Note: the PDK is modified. The flow below ran on IHP SG13G2 with a modified .lib file, in which the cells' delays, pin capacitances and power were randomly rescaled. The results are therefore not those of the original IHP SG13G2. The other PDK files (.lef, .gds, wire RC) are unchanged.

===== src/rtl/ext_irq_ctrl.sv =====
// External interrupt requester: edge-collects device lines, grants the lowest pending source
// to the CPU over a four-phase ExtIRQ/ExtIAck handshake. Define IRQ_MASK_EN for a writable mask.
module ext_irq_ctrl #(
    parameter int N_SRC = 4,
    parameter int ID_W  = 2
) (
    input  logic             clk,
    input  logic             reset,
    input  logic [N_SRC-1:0] dev_irq,
    input  logic             ExtIAck,
`ifdef IRQ_MASK_EN
    input  logic             mask_we,
    input  logic [N_SRC-1:0] mask_wdata,
`endif
    output logic             ExtIRQ,
    output logic [ID_W-1:0]  irq_id,
    output logic [N_SRC-1:0] irq_pending
);

    // state   | meaning
    // IDLE    | no grant outstanding; pick lowest eligible pending source
    // REQ     | ExtIRQ held with stable irq_id until ExtIAck
    // RELEASE | source retired; wait for ExtIAck to drop
    typedef enum logic [1:0] {IDLE, REQ, RELEASE} state_t;

    state_t           state;
    logic [N_SRC-1:0] dev_q;
    logic [N_SRC-1:0] pending;
    logic [N_SRC-1:0] mask;
    logic [N_SRC-1:0] eligible;
    logic [N_SRC-1:0] rise;
    logic [N_SRC-1:0] clr;

    function automatic logic [ID_W-1:0] lowest_idx(input logic [N_SRC-1:0] v);
        lowest_idx = '0;
        for (int i = N_SRC - 1; i >= 0; i--) begin
            if (v[i]) lowest_idx = ID_W'(i);
        end
    endfunction

`ifdef IRQ_MASK_EN
    always_ff @(posedge clk or posedge reset) begin
        if (reset) begin
            mask <= '1;
        end else if (mask_we) begin
            mask <= mask_wdata;
        end
    end
`else
    assign mask = '1;
`endif

    assign rise     = dev_irq & ~dev_q;
    assign eligible = pending & mask;

    always_comb begin
        clr = '0;
        if (state == REQ && ExtIAck) begin
            for (int i = 0; i < N_SRC; i++) begin
                clr[i] = (irq_id == ID_W'(i));
            end
        end
    end

    // rise is OR-ed after the clear so a re-request on the retire edge survives
    always_ff @(posedge clk or posedge reset) begin
        if (reset) begin
            dev_q   <= '0;
            pending <= '0;
        end else begin
            dev_q   <= dev_irq;
            pending <= (pending & ~clr) | rise;
        end
    end

    always_ff @(posedge clk or posedge reset) begin
        if (reset) begin
            state  <= IDLE;
            ExtIRQ <= 1'b0;
            irq_id <= '0;
        end else begin
            case (state)
                IDLE: begin
                    if (eligible != '0) begin
                        irq_id <= lowest_idx(eligible);
                        ExtIRQ <= 1'b1;
                        state  <= REQ;
                    end
                end
                REQ: begin
                    if (ExtIAck) begin
                        ExtIRQ <= 1'b0;
                        state  <= RELEASE;
                    end
                end
                RELEASE: begin
                    if (!ExtIAck) state <= IDLE;
                end
                default: begin
                    ExtIRQ <= 1'b0;
                    state  <= IDLE;
                end
            endcase
        end
    end

    assign irq_pending = pending;

endmodule


===== config.mk =====
export PLATFORM = ihp-sg13g2
export DESIGN_NAME = ext_irq_ctrl
export DESIGN_NICKNAME = d
export VERILOG_FILES = /design/src/rtl/ext_irq_ctrl.sv
export SDC_FILE = /design/constraint.sdc
export NUM_CORES = 1
export LEC_CHECK = 0
export BUFFER_PORTS_ARGS = -buffer_cell sg13g2_buf_2
export CAP_MARGIN = 20
export CELL_PAD_IN_SITES_DETAIL_PLACEMENT = 1
export CELL_PAD_IN_SITES_GLOBAL_PLACEMENT = 1
export CORE_AREA = 24 24 87 90
export DETAILED_ROUTE_END_ITERATION = 8
export DIE_AREA = 0 0 111 114
export LIB_FILES = /design/modified/sg13g2_stdcell_typ_1p20V_25C.lib
export PLACE_DENSITY_LB_ADDON = 0.3
export SLEW_MARGIN = 30
export SYNTH_ARGS = -nofsm -noshare
export SYNTH_HDL_FRONTEND = slang
export SYNTH_SLANG_ARGS = --single-unit

===== constraint.sdc =====
create_clock -name clk -period 1 [get_ports clk]
set_input_delay 0 -clock clk [delete_from_list [all_inputs] [get_ports clk]]
set_output_delay 0 -clock clk [all_outputs]
set_load 0.02 [all_outputs]

===== ihp-sg13g2_excerpts/config.mk =====
# Some lines of ihp-sg13g2/config.mk
# The design's config.mk overrides what is set with ?=.
export DONT_USE_CELLS += \
sg13g2_lgcp_1 \
sg13g2_sighold \
sg13g2_slgcp_1 \
sg13g2_dfrbp_2
export IO_PLACER_V ?= Metal2
export IO_PLACER_H ?= Metal3
export CORE_MARGIN ?= 17.5
export PLACE_DENSITY ?= 0.65
export MIN_ROUTING_LAYER    ?= Metal2
export MAX_ROUTING_LAYER    ?= Metal5

===== ihp-sg13g2_excerpts/tech.lef =====
# Some lines of ihp-sg13g2/lef/sg13g2_tech.lef
LAYER Metal1
  TYPE ROUTING ;
  DIRECTION HORIZONTAL ;
  PITCH 0.42 ;
  WIDTH 0.16 ;
END Metal1
LAYER Metal2
  TYPE ROUTING ;
  DIRECTION VERTICAL ;
  PITCH 0.48 ;
  WIDTH 0.20 ;
END Metal2
LAYER Metal3
  TYPE ROUTING ;
  DIRECTION HORIZONTAL ;
  PITCH 0.42 ;
  WIDTH 0.20 ;
END Metal3
LAYER Metal4
  TYPE ROUTING ;
  DIRECTION VERTICAL ;
  PITCH 0.48 ;
  WIDTH 0.20 ;
END Metal4
LAYER Metal5
  TYPE ROUTING ;
  DIRECTION HORIZONTAL ;
  PITCH 0.42 ;
  WIDTH 0.20 ;
END Metal5
# Some lines of ihp-sg13g2/lef/sg13g2_stdcell.lef
SITE CoreSite
  CLASS CORE ;
  SIZE 0.48 BY 3.78 ;
END CoreSite

===== ihp-sg13g2_excerpts/setRC.tcl =====
# Some lines of ihp-sg13g2/setRC.tcl
# kohm/um and pF/um, for estimates until the routed wires are extracted.
set_layer_rc -layer Metal2 -resistance 2.53519E-03 -capacitance 1.69121E-04
set_layer_rc -layer Metal3 -resistance 1.54329E-03 -capacitance 1.82832E-04
set_layer_rc -layer Metal4 -resistance 6.31424E-04 -capacitance 1.66454E-04
set_layer_rc -layer Metal5 -resistance 6.84051E-04 -capacitance 8.57431E-05
set_wire_rc -signal -resistance 2.07259E-03 -capacitance 1.73072E-04
set_wire_rc -clock -resistance 2.48603E-03 -capacitance 1.44812E-04

===== ihp-sg13g2_excerpts/modified/cells.lib =====
/* Modified .lib (not the original IHP SG13G2 values) */
/* Excerpt of the modified library that the flow read. Cells: for some kinds of gate, the type with
   the most total area after synthesis of run 1. Some cells of the worst setup path after layout of
   run 1 are included. Delay tables are given for some arcs of that path, cut to the rows and
   columns near its slews and loads. Further tables are examples, with their first few index points
   only. Other cells, attributes and tables are omitted. */
/* /design/modified/sg13g2_stdcell_typ_1p20V_25C.lib (modified) */
library (sg13g2_stdcell_typ_1p20V_25C) {
  delay_model : table_lookup;
  capacitive_load_unit (1,pf);
  leakage_power_unit : "1pW";
  time_unit : "1ns";
  voltage_unit : "1V";
  nom_voltage : 1.2;
  power_lut_template (POWER_7x7ds1) {
    variable_1 : input_transition_time;
    variable_2 : total_output_net_capacitance;
  }
  lu_table_template (TIMING_DELAY_7x7ds1) {
    variable_1 : input_net_transition;
    variable_2 : total_output_net_capacitance;
  }
  power_lut_template (passive_POWER_7x1ds1) {
    variable_1 : input_transition_time;
  }
  cell (sg13g2_a22oi_1) {
    area : 10.8486;
    cell_leakage_power : 294.394;
    pin (Y) {
      direction : "output";
      function : "!((A1*A2)+(B1*B2))";
      max_capacitance : 0.3;
      timing () {
        related_pin : "A1";
        timing_sense : negative_unate;
        timing_type : combinational;
        cell_rise (TIMING_DELAY_7x7ds1) {
          index_1 ("0.0186, 0.0966, 0.174");
          index_2 ("0.001, 0.0234");
          values ( \
            "0.0475863, 0.163284", \
            "0.0721846, 0.192593", \
            "0.0868124, 0.21699" \
          );
        }
      }
    }
    pin (A1) {
      direction : "input";
      capacitance : 0.00229667;
    }
    pin (A2) {
      direction : "input";
      capacitance : 0.00229081;
    }
    pin (B1) {
      direction : "input";
      capacitance : 0.00224802;
    }
    pin (B2) {
      direction : "input";
      capacitance : 0.00223139;
    }
  }
  cell (sg13g2_and2_1) {
    area : 9.072;
    cell_leakage_power : 261.459;
    pin (X) {
      direction : "output";
      function : "(A*B)";
      max_capacitance : 0.3;
      timing () {
        related_pin : "A";
        timing_sense : positive_unate;
        timing_type : combinational;
        cell_rise (TIMING_DELAY_7x7ds1) {
          index_1 ("0.0186, 0.0966");
          index_2 ("0.001, 0.0234, 0.039");
          values ( \
            "0.0576788, 0.117521, 0.155543", \
            "0.0856839, 0.146373, 0.184329" \
          );
        }
      }
    }
    pin (A) {
      direction : "input";
      capacitance : 0.00211032;
    }
    pin (B) {
      direction : "input";
      capacitance : 0.00210498;
    }
  }
  cell (sg13g2_buf_2) {
    area : 9.072;
    pin (X) {
      direction : "output";
      function : "A";
      max_capacitance : 0.6;
      timing () {
        related_pin : "A";
        timing_sense : positive_unate;
        timing_type : combinational;
        cell_rise (TIMING_DELAY_7x7ds1) {
          index_1 ("0.0186, 0.0966");
          index_2 ("0.001, 0.0468");
          values ( \
            "0.0841024, 0.189303", \
            "0.140263, 0.247085" \
          );
        }
      }
    }
    pin (A) {
      direction : "input";
      capacitance : 0.00285499;
    }
  }
  cell (sg13g2_dfrbpq_1) {
    area : 48.9888;
    cell_leakage_power : 1041.45;
    pin (Q) {
      direction : "output";
      function : "IQ";
      max_capacitance : 0.3;
      timing () {
        related_pin : "CLK";
        timing_sense : non_unate;
        timing_type : rising_edge;
        cell_rise (TIMING_DELAY_7x7ds1) {
          index_1 ("0.0186, 0.0966");
          index_2 ("0.001, 0.0234");
          values ( \
            "0.190701, 0.270298", \
            "0.236537, 0.316836" \
          );
        }
      }
    }
    pin (CLK) {
      direction : "input";
      capacitance : 0.00296356;
      internal_power () {
        rise_power (passive_POWER_7x1ds1) {
          index_1 ("0.0186, 0.0966");
          values ( \
            "0.0104945, 0.0101275" \
          );
        }
      }
    }
    pin (D) {
      direction : "input";
      capacitance : 0.00151899;
    }
    pin (RESET_B) {
      direction : "input";
      capacitance : 0.00544273;
    }
    ff (IQ,IQN) {
      clear : "RESET_B'";
      clocked_on : "CLK";
      next_state : "D";
    }
  }
  cell (sg13g2_dlygate4sd3_1) {
    area : 16.3296;
    pin (X) {
      direction : "output";
      function : "A";
      max_capacitance : 0.3;
      timing () {
        related_pin : "A";
        timing_sense : positive_unate;
        timing_type : combinational;
        cell_rise (TIMING_DELAY_7x7ds1) {
          index_1 ("0.0186, 0.0966");
          index_2 ("0.001, 0.0234");
          values ( \
            "0.517576, 0.634433", \
            "0.578503, 0.695416" \
          );
        }
      }
    }
    pin (A) {
      direction : "input";
      capacitance : 0.00163691;
    }
  }
  cell (sg13g2_inv_1) {
    area : 5.4432;
    cell_leakage_power : 109.626;
    pin (Y) {
      direction : "output";
      function : "!(A)";
      max_capacitance : 0.3;
      timing () {
        related_pin : "A";
        timing_sense : negative_unate;
        timing_type : combinational;
        cell_rise (TIMING_DELAY_7x7ds1) {
          index_1 ("0.0186, 0.0966, 0.174");
          index_2 ("0.001, 0.0234");
          values ( \
            "0.0226212, 0.0933866", \
            "0.0438167, 0.140117", \
            "0.0544052, 0.177133" \
          );
        }
      }
      internal_power () {
        related_pin : "A";
        rise_power (POWER_7x7ds1) {
          index_1 ("0.0186, 0.0966");
          index_2 ("0.001, 0.0234");
          values ( \
            "0.00180686, 0.00232351", \
            "0.00180632, 0.00203591" \
          );
        }
      }
    }
    pin (A) {
      direction : "input";
      capacitance : 0.0030395;
    }
  }
  cell (sg13g2_nand2b_1) {
    area : 9.072;
    cell_leakage_power : 186.496;
    pin (Y) {
      direction : "output";
      function : "!(!A_N*B)";
      max_capacitance : 0.3;
    }
    pin (A_N) {
      direction : "input";
      capacitance : 0.00161437;
    }
    pin (B) {
      direction : "input";
      capacitance : 0.00217827;
    }
  }
  cell (sg13g2_nand3b_1) {
    area : 12.7008;
    pin (Y) {
      direction : "output";
      function : "!(!A_N*B*C)";
      max_capacitance : 0.3;
      timing () {
        related_pin : "B";
        timing_sense : negative_unate;
        timing_type : combinational;
        cell_fall (TIMING_DELAY_7x7ds1) {
          index_1 ("0.0186, 0.0966, 0.174");
          index_2 ("0.001, 0.0234");
          values ( \
            "0.0528576, 0.180875", \
            "0.0761662, 0.212383", \
            "0.0921349, 0.241618" \
          );
        }
      }
    }
    pin (A_N) {
      direction : "input";
      capacitance : 0.00160024;
    }
    pin (B) {
      direction : "input";
      capacitance : 0.00214062;
    }
    pin (C) {
      direction : "input";
      capacitance : 0.00215268;
    }
  }
  cell (sg13g2_nor3_1) {
    area : 9.072;
    cell_leakage_power : 139.774;
    pin (Y) {
      direction : "output";
      function : "!(A+B+C)";
      max_capacitance : 0.3;
      timing () {
        related_pin : "C";
        timing_sense : negative_unate;
        timing_type : combinational;
        cell_rise (TIMING_DELAY_7x7ds1) {
          index_1 ("0.0966, 0.174");
          index_2 ("0.001, 0.0234");
          values ( \
            "0.0839244, 0.299586", \
            "0.101218, 0.331429" \
          );
        }
      }
    }
    pin (A) {
      direction : "input";
      capacitance : 0.00249911;
    }
    pin (B) {
      direction : "input";
      capacitance : 0.00250848;
    }
    pin (C) {
      direction : "input";
      capacitance : 0.00240597;
    }
  }
  cell (sg13g2_o21ai_1) {
    area : 9.072;
    cell_leakage_power : 212.755;
    pin (Y) {
      direction : "output";
      function : "!((A1+A2)*B1)";
      max_capacitance : 0.3;
      timing () {
        related_pin : "A2";
        timing_sense : negative_unate;
        timing_type : combinational;
        cell_fall (TIMING_DELAY_7x7ds1) {
          index_1 ("0.0966, 0.174");
          index_2 ("0.001, 0.0234, 0.039");
          values ( \
            "0.0656939, 0.177178, 0.245445", \
            "0.0790349, 0.207535, 0.279037" \
          );
        }
      }
      internal_power () {
        related_pin : "B1";
        rise_power (POWER_7x7ds1) {
          index_1 ("0.0186, 0.0966, 0.174");
          index_2 ("0.001, 0.0234, 0.039");
          values ( \
            "0.00153626, 0.00200214, 0.00199522", \
            "0.00139714, 0.00178803, 0.00182338", \
            "0.00153165, 0.00165681, 0.0017805" \
          );
        }
      }
    }
    pin (A1) {
      direction : "input";
      capacitance : 0.00360756;
    }
    pin (A2) {
      direction : "input";
      capacitance : 0.00357444;
    }
    pin (B1) {
      direction : "input";
      capacitance : 0.0034343;
    }
  }
  cell (sg13g2_or2_1) {
    area : 9.072;
    cell_leakage_power : 314.812;
    pin (X) {
      direction : "output";
      function : "(A+B)";
      max_capacitance : 0.3;
      timing () {
        related_pin : "A";
        timing_sense : positive_unate;
        timing_type : combinational;
        cell_rise (TIMING_DELAY_7x7ds1) {
          index_1 ("0.0186, 0.0966");
          index_2 ("0.001, 0.0234, 0.039");
          values ( \
            "0.0653854, 0.141916, 0.192298", \
            "0.108495, 0.185632, 0.236076" \
          );
        }
      }
    }
    pin (A) {
      direction : "input";
      capacitance : 0.00234531;
    }
    pin (B) {
      direction : "input";
      capacitance : 0.00218226;
    }
  }
  cell (sg13g2_xor2_1) {
    area : 14.5152;
    cell_leakage_power : 273.529;
    pin (X) {
      direction : "output";
      function : "(A^B)";
      max_capacitance : 0.3;
      timing () {
        related_pin : "A";
        timing_sense : non_unate;
        timing_type : combinational;
        cell_rise (TIMING_DELAY_7x7ds1) {
          index_1 ("0.0186, 0.0966");
          index_2 ("0.001, 0.0234");
          values ( \
            "0.0534408, 0.173507", \
            "0.079479, 0.203628" \
          );
        }
      }
    }
    pin (A) {
      direction : "input";
      capacitance : 0.00494093;
    }
    pin (B) {
      direction : "input";
      capacitance : 0.00441662;
    }
  }
}

(results with the modified .lib)
# Use of the excerpt's cells after synthesis of run 1

Instances and area:

| cell type       | count | area of all instances (µm²) |
|---|---|---|
| dfrbpq_1        | 13    | 636.9 |
| o21ai_1         | 9     | 81.6 |
| inv_1           | 9     | 49.0 |
| a22oi_1         | 4     | 43.4 |
| nand2b_1        | 2     | 18.1 |
| nor3_1          | 2     | 18.1 |
| xor2_1          | 1     | 14.5 |
| nand3b_1        | 1     | 12.7 |
| and2_1          | 1     | 9.1 |
| or2_1           | 1     | 9.1 |
| other types (5) | 7     | 67.1 |
| all cells       | 50    | 959.7 |

# Worst setup path after layout of run 1, arc by arc

With extracted wires. A load is pins plus wire; the timer also models wire resistance, so a delay can differ from the table's value at that load.

Path kind: input port to flip-flop
Arrival at the input port: 0.0000 ns

Arcs:

| cell type     | pins    | transitions  | input wire delay (ns) | slew at the input (ns) | load capacitance (pF) | cell delay (ns) | arrival at the output (ns) |
|---|---|---|---|---|---|---|---|
| dlygate4sd3_1 | A -> X  | rise -> rise | 0.0000                | 0.0001                 | 0.0047                | 0.5222          | 0.5222 |
| buf_2         | A -> X  | rise -> rise | 0.0001                | 0.0605                 | 0.0136                | 0.1434          | 0.6657 |
| nand3b_1      | B -> Y  | rise -> fall | 0.0002                | 0.0593                 | 0.0159                | 0.1531          | 0.8190 |
| nor3_1        | C -> Y  | fall -> rise | 0.0001                | 0.1456                 | 0.0045                | 0.1300          | 0.9492 |
| o21ai_1       | A2 -> Y | rise -> fall | 0.0000                | 0.1168                 | 0.0035                | 0.0822          | 1.0314 |

Arrival: 1.0315 ns
Data required time: 1.1664 ns
Path slack: 0.1349 ns

(results with the modified .lib)
==> key figures, run 1 <==
Routing
  • DR WL Metal3: 864 um
  • DR WL/cell: 24.99 um
  • Detailed Route Iter0 Violations: 20
  • Vias post-DR: 409
  • DRT Wirelength: 1824 um
  • DRT Pass-1 Iters: 4
  • Post-route ant nets: 0
  • DR vias/cell: 5.603
  • DR DRC count: 0
  • Metal2 Routed Length: 955 um
  • Metal4 WL: 4 um

Run status
  • Status: finished clean

Power
  • Clock share of power: 11.2%
  • Reg power frac: 63.2%
  • Sw Pwr: 433.5 uW
  • Switch share: 29.28%
  • P_int: 1047 uW
  • Peak supply drop: 6.715 mV
  • Leakage power: 0.2491 uW
  • Pwr Density: 1227 nW/um^2
  • Comb power frac: 25.5%

Worst setup path
  • Slowest CP cell: dlygate4sd3_1
  • Slowest stage delay, CP: 0.52 ns
  • CP required: 1.17 ns
  • Data arrival, critical path: 1.03 ns
  • Critical path launch point: ExtIAck
  • CP Cell Sequence: dlygate4sd3_1 > buf_2 > nand3b_1 > nor3_1 > o21ai_1
  • Startpoint Class: input port
  • Setup CP Type: input port to flip-flop
  • Reg-to-reg startpoint: state[0]$_DFFE_PP0P_
  • Buffers & Inverters on Critical Path: 2
  • Worst-path maximum fanout: 4
  • Critical Path End Type: flip-flop
  • CP delay by family, top: buffers and inverters

Die
  • Placeable Area: 3803 um^2
  • Die Area: 12650 um^2
  • I/O pins: 14
  • Rows: 16
  • DIE WIDTH: 111 um
  • N_taps: 0
  • Die height: 114 um
  • Starting density of the core: 25.24%

Clock tree
  • Clock buffer depth: 2
  • CTS tree: built
  • Clock Sinks: 13
  • Worst-skew pair later-pin latency: 0.29 ns
  • Root Buffer: buf_2
  • Post-CTS Hold Buffers: 5
  • Num CTS Buffers: 3
  • H-tree lvl count: 1
  • Clock transition at path regs: 0.12 ns
  • PostCTS Resize Cnt: 0
  • Postcts setup bufs: 0

Timing
  • Final hold vios: 0
  • Worst-Margin Slew: 0.2068 ns
  • Worst Skew: 0.001292 ns
  • Fin crit period: 0.8651 ns
  • Setup-failing EPs final: 0
  • Pins over their fanout limit: 0
  • Final WS setup: 0.1349 ns
  • Slew headroom: 91.75%
  • Max-slew violations: 0
  • RSZ-0062 raised after global routing: false
  • Peak Freq: 1156 MHz
  • Fin crit share: 86.51%
  • Setup TNS: 0 ns

Global route
  • Total GRT Usage: 2.268%
  • Vias in the first global route: 473
  • Initial antenna violation count: 0
  • Gr ovfl total: 0
  • Largest net degree at the start of global routing: 8
  • First-pass GRT wire length: 2901 um

Run
  • Max_cap viols: 0

Layout
  • Final layout net count: 81
  • Synth-to-layout area growth: 25.71%
  • Post-route insts no fill: 73
  • ANT cells: 0
  • Final Cell Area: 1207 um^2
  • Layout filler cell count: 273
  • Ratio of cells with drive above 1 in the final layout: 24.66%

Placement
  • Post-DP HPWL: 1412 um
  • Area post-placement: 1092 um^2
  • Number of port buffers: 13
  • Placed Instances: 64
  • GP Congestion: 0.4936
  • Pre-CTS setup slack: 0.2135 ns

Worst hold path
  • Hold WC Path Type: input port to async pin

Yosys
  • Post-synth top area cell: dfrbpq_1
  • Synth area leaders: dfrbpq_1 66%, o21ai_1 8.5%, inv_1 5.1%
  • Flops & latches, synth: 13
  • Commonest cells post-synth: 13 x dfrbpq_1, 9 x inv_1, 9 x o21ai_1
  • Mean Syn Cell Area: 19.20 um^2
  • Yosys cell types: 15
  • Mapped Nets: 57
  • Cells after Synth: 50
  • Post-synth top flop: dfrbpq_1
  • Synthesis Warnings: 1
  • Count leader, synth: dfrbpq_1
  • Sequential share of the synthesized area: 66.36%
  • Synthesized area: 959.8 um^2
  • Synth top area share: 66.36%
-- final timing paths --
kind                                                  to  slack (ns)  depth (start not counted)
worst max-delay path            irq_pending[2]$_DFF_PP0_        0.13                          5
worst min-delay path                  dev_q[3]$_DFF_PP0_        0.14                          2
worst max register to register  irq_pending[2]$_DFF_PP0_        0.19                          3
worst min register to register  irq_pending[0]$_DFF_PP0_        0.37                          2
max in group asynchronous             dev_q[1]$_DFF_PP0_        0.57                          3
min in group clk                irq_pending[0]$_DFF_PP0_        0.37                          2
-- layout make-up --
class	instances	area (um^2)	area share [%]
flip-flops and latches	13	636.9	52.78
inverters	9	48.99	4.060
clock buffers	3	27.22	2.256
multi-input cells	28	274.0	22.71
repair buffers	19	214.1	17.74
clock inverters	1	5.443	0.4511
-- metal layers --
metal / global-route usage [%] / part of all wire [%] / vias up
Metal4: 0 / 0.22 / 0
Metal5: 0 / 0 / -
Metal1: - / - / 222
Metal2: 5.592 / 52 / 185
Metal3: 3.723 / 47 / 2
-- cells by family (layout without fill, tap and decap cells) --
| kind of cell | Yosys count | after routing | synth area share [%] |
|---|---|---|---|
| compound gates | 15 | 15 | 15.30 |
| xor+xnor | 1 | 1 | 1.513 |
| buf+inv | 9 | 32 | 5.105 |
| flops | 13 | 13 | 66.36 |
| simple gates | 12 | 12 | 11.72 |
-- layout by cell type, fill, tap and decap left out --
cell type	synthesis	final
o21ai_1	9	9
and2_1	1	1
xor2_1	1	1
buf_2	0	16
nand2_1	2	2
a21o_1	1	1
a22oi_1	4	4
nand2b_1	2	2
nand3b_1	1	1
buf_4	0	1
dfrbpq_1	13	13
a21oi_1	1	1
dlygate4sd3_1	0	5
or2_1	1	1
nor3_1	2	2
nor3_2	1	1
inv_1	9	10
nor2_1	2	2
-- registers in the layout, indices dropped and copies added (netlist names) --
signal	cells
dev_q	4
irq_pending	4
irq_id	2
ExtIRQ	1
state	2
-- power by group through the flow --
stage / clock (uW) / sequential, uW / combinational [uW]
floorplan: 0 / 999 / 181
global placement: 0 / 953 / 384
detailed placement: 0 / 964 / 373
CTS: 172 / 941 / 390
global route: 195 / 961 / 432
finish: 166 / 936 / 378
-- metrics by stage --
step	util (%)	hold WS [ns]	power [uW]
after global routing	31.73	0.1316	1589
after floorplan	-	0.03932	1180
after global placement	28.72	0.1401	1337
after CTS	31.73	0.1351	1503
after detailed placement	28.72	0.1420	1337
final	31.73	0.1392	1481
No activity file was read; power rests on OpenSTA's default activity.
==> run 2, diff against run 1 <==
Clock period 1 ns to 0.8 ns, I/O delays scaled along.
(results with the modified .lib)
==> key figures, run 2 (synthesis results as in run 1) <==
Run status
  • Status: finished clean

Clock tree
  • Clock Sinks: 13 (unchanged)
  • H-tree lvl count: 1 (unchanged)
  • Num CTS Buffers: 3 (unchanged)
  • CTS tree: built
  • Root Buffer: buf_2
  • Clock transition at path regs: 0.12 ns (about the same)
  • Worst-skew pair later-pin latency: 0.28 ns (about the same)
  • Clock buffer depth: 2 (unchanged)

Worst setup path
  • Startpoint Class: flip-flop
  • Data arrival, critical path: 0.92 ns (-0.11 ns)
  • CP Cell Sequence: nor2_1 > o21ai_1 > a22oi_1
  • Slowest CP cell: dfrbpq_2
  • Worst-path maximum fanout: 5 (+1)
  • Slowest stage delay, CP: 0.28 ns (-0.24 ns)
  • Critical Path End Type: flip-flop
  • Buffers & Inverters on Critical Path: 0 (-2)
  • Setup CP Type: flip-flop to flip-flop
  • CP delay by family, top: flip-flops
  • CP required: 0.94 ns (-0.23 ns)

Layout
  • Commonest non-fill, non-tap cell in the layout: buf_2
  • Layout filler cell count: 271 (-0.73%)
  • Fin util: 35.07% (+3.3 points)
  • Final Cell Area: 1334 um^2 (+11%)
  • Commonest cells after routing, fill and taps aside: 14 x buf_2, 10 x inv_1, 9 x o21ai_1, 8 x dfrbpq_2, 7 x buf_1
  • Final layout net count: 89 (+9.9%)
  • Synth-to-layout area growth: 38.94%
  • Ratio of cells with drive above 1 in the final layout: 33.33% (+8.7 points)
  • ANT cells: 0 (unchanged)

Global route
  • Largest net degree at the start of global routing: 8 (unchanged)
  • First-pass GRT wire length: 2887 um (-0.48%)
  • Vias in the first global route: 446 (-5.7%)
  • Initial antenna violation count: 0 (unchanged)
  • Gr ovfl total: 0 (unchanged)
  • Total GRT Usage: 2.284% (+0.016 points)

Power
  • Final Power: 1995 uW (+35%)
  • Clock share of power: 10.2% (-1.0 points)
  • Comb power frac: 29.2% (+3.7 points)
  • Switch share: 29.01% (-0.27 points)
  • Sw Pwr: 578.7 uW (+33%)
  • Peak supply drop: 16.05 mV (+140%)
  • Pwr Density: 1496 nW/um^2 (+22%)
  • Reg power frac: 60.6% (-2.6 points)
  • P_int: 1416 uW (+35%)
  • Leakage power: 0.2392 uW (-4.0%)

Routing
  • DR vias/cell: 5.321 (-5.0%)
  • DR DRC count: 0 (unchanged)
  • Detailed Route Iter0 Violations: 62 (+210%)
  • DRT Pass-1 Iters: 3 (-1)
  • DRT Wirelength: 2022 um (+11%)
  • Post-route ant nets: 0 (unchanged)
  • DR WL/cell: 24.96 um (about the same)
  • Vias post-DR: 431 (+5.4%)

Timing
  • Max-slew violations: 0 (unchanged)
  • Slew headroom: 92.08% (+0.33 points)
  • Worst Skew: 0.0007100 ns (-0.0005823 ns)
  • Setup TNS: 0 ns (unchanged)
  • Final WS setup: 0.01569 ns (-0.1192 ns)
  • RSZ-0062 raised after global routing: true
  • Peak Freq: 1275 MHz
  • Setup-failing EPs final: 0 (unchanged)
  • Pins over their fanout limit: 0 (unchanged)
  • Fin crit period: 0.7843 ns
  • Fin crit share: 98.04%
  • Worst-Margin Slew: 0.1985 ns (-0.008250 ns)
  • Final hold vios: 0 (unchanged)

Die
  • Placeable Area: 3803 um^2 (unchanged)
  • Starting density of the core: 25.24% (unchanged)
  • Die height: 114 um (unchanged)
  • DIE WIDTH: 111 um (unchanged)
  • N_taps: 0 (unchanged)
  • Die Area: 12650 um^2 (unchanged)
  • Rows: 16 (unchanged)
  • I/O pins: 14 (unchanged)

Placement
  • Post-DP HPWL: 1457 um (+3.2%)
  • Area post-placement: 1125 um^2 (+3.0%)
  • Number of port buffers: 13 (unchanged)
  • Pre-CTS setup slack: 0.02416 ns (-0.1893 ns)
  • GP Congestion: 0.4941 (+0.10%)

Run
  • Max_cap viols: 0 (unchanged)

Worst hold path
  • Hold WC Path Type: input port to flip-flop
-- run 2: cell type report --
class,count,area (um^2),share of cell area (%)
flip-flops and latches,13,651.4,48.84
repair buffers,27,326.6,24.49
multi-input cells,28,274.0,20.54
inverters,9,48.99,3.673
clock buffers,3,27.22,2.041
clock inverters,1,5.443,0.4082
-- run 2: per-layer routing --
| layer | routed length (um) | vias up | GRT usage, % |
|---|---|---|---|
| Metal4 | 16 | 0 | 0 |
| Metal5 | 0 | - | 0 |
| Metal1 | - | 238 | - |
| Metal3 | 890 | 2 | 3.723 |
| Metal2 | 1115 | 191 | 5.669 |
-- run 2: power by group through the flow --
stage	Sequential (uW)	Clock, uW	Combinational [uW]
CTS	1200	208	518
finish	1210	204	583
floorplan	1250	0	226
global placement	1200	0	483
detailed placement	1200	0	479
global route	1230	233	660
-- run 2: path summary, 6_finish.rpt --
kind	start	end	slack (ns)	cells after the start
max	state[1]$_DFFE_PP0P_	irq_id[0]$_DFFE_PP0P_	0.02	3
min	ExtIAck	ExtIRQ$_DFFE_PP0P_	0.01	4
max reg2reg	state[1]$_DFFE_PP0P_	irq_id[0]$_DFFE_PP0P_	0.02	3
min reg2reg	dev_q[2]$_DFF_PP0_	irq_pending[2]$_DFF_PP0_	0.37	2
max in group asynchronous	reset	ExtIRQ$_DFFE_PP0P_	0.56	3
min in group asynchronous	reset	dev_q[0]$_DFF_PP0_	0.06	2
-- run 2: repair_timing --
item,4_1_cts,5_1_grt
resized for setup,5,5
endpoints found under the hold margin,10,0
setup buffers,0,7
pin swaps,0,2
hold buffers,5,0
endpoints found under the setup margin,5,14
-- run 2: through the flow --
stage,cells,hold WS [ns]
after floorplan,50,0.03932
after global placement,65,0.1411
after detailed placement,65,0.1430
after CTS,74,0.006317
after global routing,81,0.001479
final,81,0.01101
-- run 2: worst register-to-register path, delay by kind of cell, from the launching register on --
kind / cells / stage delay [ns]
AO/OA/AOI/OAI: 2 / 0.18
flip-flops: 1 / 0.28
AND/OR/NAND/NOR: 1 / 0.18
==> run 3, diff against run 2 <==
Settings changed: RECOVER_POWER from default to 25.
(results with the modified .lib)
==> key figures, run 3 (synthesis results as in run 1) <==
Layout
  • ANT cells: 0 (unchanged)
  • Commonest cells after routing, fill and taps aside: 14 x buf_2, 10 x inv_1, 9 x o21ai_1, 8 x dfrbpq_2, 8 x buf_1
  • Fin util: 34.64% (-0.43 points)
  • Post-route insts no fill: 81 (unchanged)
  • Ratio of cells with drive above 1 in the final layout: 32.10% (-1.2 points)
  • Synth-to-layout area growth: 37.24%
  • Commonest non-fill, non-tap cell in the layout: buf_2
  • Final layout net count: 89 (unchanged)

Power
  • Peak supply drop: 16.04 mV (about the same)
  • Sw Pwr: 578.1 uW (about the same)
  • Switch share: 29.04% (about the same)
  • Comb power frac: 29.1% (about the same)
  • Clock share of power: 10.3% (about the same)
  • Final Power: 1991 uW (-0.18%)
  • Leakage power: 0.2402 uW (+0.44%)
  • P_int: 1413 uW (-0.22%)
  • Reg power frac: 60.7% (about the same)
  • Pwr Density: 1512 nW/um^2 (+1.1%)

Timing
  • Pins over their fanout limit: 0 (unchanged)
  • Worst-Margin Slew: 0.2730 ns (+0.07452 ns)
  • Peak Freq: 1275 MHz (about the same)
  • Final WS setup: 0.01565 ns (-0.00003720 ns)
  • Fin crit share: 98.04% (about the same)
  • Worst Skew: 0.0007347 ns (+0.00002465 ns)
  • Setup-failing EPs final: 0 (unchanged)
  • Final hold vios: 0 (unchanged)
  • Max-slew violations: 0 (unchanged)
  • Setup TNS: 0 ns (unchanged)
  • Fin crit period: 0.7844 ns (+0.00003720 ns)
  • RSZ-0062 raised after global routing: true
  • Slew headroom: 89.11% (-3.0 points)

Worst setup path
  • CP required: 0.94 ns (about the same)
  • Critical Path End Type: flip-flop
  • Reg2reg end: irq_id[0]$_DFFE_PP0P_
  • Startpoint Class: flip-flop
  • Buffers & Inverters on Critical Path: 0 (unchanged)
  • Reg2Reg Setup Slack: 0.02 ns (about the same)
  • Worst-path maximum fanout: 5 (unchanged)
  • Worst Reg-to-Reg Cells: 3 (unchanged)
  • Setup CP Type: flip-flop to flip-flop
  • Critical path launch point: state[1]$_DFFE_PP0P_
  • CP endpoint: irq_id[0]$_DFFE_PP0P_
  • Data arrival, critical path: 0.92 ns (about the same)
  • Reg-to-reg startpoint: state[1]$_DFFE_PP0P_
  • CP delay by family, top: flip-flops
  • CP Cell Sequence: nor2_1 > o21ai_1 > a22oi_1
  • Critical path depth: 3 (unchanged)
  • Slowest stage delay, CP: 0.28 ns (about the same)
  • Slowest CP cell: dfrbpq_2

Clock tree
  • Num CTS Buffers: 3 (unchanged)
  • Clock Sinks: 13 (unchanged)
  • CTS tree: built
  • Clock buffer depth: 2 (unchanged)
  • H-tree lvl count: 1 (unchanged)
  • Worst-skew pair later-pin latency: 0.28 ns (about the same)
  • Clock transition at path regs: 0.12 ns (about the same)
  • Root Buffer: buf_2

Die
  • DIE WIDTH: 111 um (unchanged)
  • Die Area: 12650 um^2 (unchanged)
  • Die height: 114 um (unchanged)
  • Rows: 16 (unchanged)
  • I/O pins: 14 (unchanged)
  • Starting density of the core: 25.24% (unchanged)
  • Placeable Area: 3803 um^2 (unchanged)
  • N_taps: 0 (unchanged)

Routing
  • DR DRC count: 0 (unchanged)
  • DRT Pass-1 Iters: 3 (unchanged)
  • DR WL/cell: 24.98 um (about the same)
  • Detailed Route Iter0 Violations: 62 (unchanged)
  • Vias post-DR: 433 (+0.46%)
  • Post-route ant nets: 0 (unchanged)
  • DRT Wirelength: 2023 um (about the same)
  • DR vias/cell: 5.346 (+0.46%)
  • Metal2 Routed Length: 1114 um (about the same)
  • DR WL Metal3: 892 um (+0.22%)
  • Metal4 WL: 16 um (unchanged)

Placement
  • Pre-CTS setup slack: 0.02416 ns (unchanged)
  • Number of port buffers: 13 (unchanged)
  • GP Congestion: 0.4941 (unchanged)
  • Placed Instances: 65 (unchanged)
  • Post-DP HPWL: 1457 um (unchanged)

Global route
  • Gr ovfl total: 0 (unchanged)
  • Vias in the first global route: 446 (unchanged)
  • First-pass GRT wire length: 2887 um (unchanged)
  • Initial antenna violation count: 0 (unchanged)
  • Total GRT Usage: 2.284% (unchanged)
  • Largest net degree at the start of global routing: 8 (unchanged)

Run
  • Max_cap viols: 0 (unchanged)

Worst hold path
  • Hold WC Path Type: input port to flip-flop

Run status
  • Status: finished clean
[run 3: cell count changes in the layout (fill, tap and decap cells not counted)]
cell	previous run	this run
buf_8	4	3
buf_1	7	8
[run 3: layer usage]
metal   part of all wire [%]  GRT usage [%]
Metal3                    44          3.723
Metal2                    55          5.669
Metal5                     0              0
Metal4                  0.79              0
[run 3: metrics by stage]
step	cell area [um^2]	hold WS, ns
final	1317	0.01101
after global routing	1317	0.001479
after CTS	1261	0.006317
after detailed placement	1125	0.1430
after global placement	1125	0.1411
after floorplan	959.8	0.03932
[run 3: cell type report]
class                      count  area, um^2
clock buffer                   3       27.22
clock inverter                 1       5.443
fill                         272        2486
inverter                       9       48.99
multi-input combinational     28       274.0
sequential                    13       651.4
timing repair buffer          27       310.3
[run 3: worst min path at each step]
stage | startpoint | to | slack (ns) | cells after the start
6_report | ExtIAck | ExtIRQ$_DFFE_PP0P_ | 0.01 | 4
5_1_grt | ExtIAck | ExtIRQ$_DFFE_PP0P_ | 0.001 | 4
4_1_cts | ExtIAck | ExtIRQ$_DFFE_PP0P_ | 0.006 | 4
3_5_place_dp | dev_irq[0] | dev_q[0]$_DFF_PP0_ | 0.14 | 1
3_3_place_gp | dev_irq[0] | dev_q[0]$_DFF_PP0_ | 0.14 | 1
2_1_floorplan | dev_irq[0] | dev_q[0]$_DFF_PP0_ | 0.04 | 0
[run 3: power by group through the flow]
stage	clock network, uW	registers [uW]	logic, uW
detailed placement	0	1200	479
floorplan	0	1250	226
global route	233	1230	657
global placement	0	1200	483
finish	204	1210	579
CTS	208	1200	518
[run 3: worst register-to-register path, stage delays in order, from the launching register on]
cell and delay [ns]:
dfrbpq_2 0.28, nor2_1 0.18, o21ai_1 0.09, a22oi_1 0.09
[run 3: what timing repair did]
| item | 4_1_cts | 5_1_grt |
|---|---|---|
| resized for setup | 5 | 5 |
| setup buffers | 0 | 7 |
| hold endpoints to repair | 10 | 0 |
| pin swaps | 0 | 2 |
| hold buffers | 5 | 0 |
| endpoints found under the setup margin | 5 | 14 |
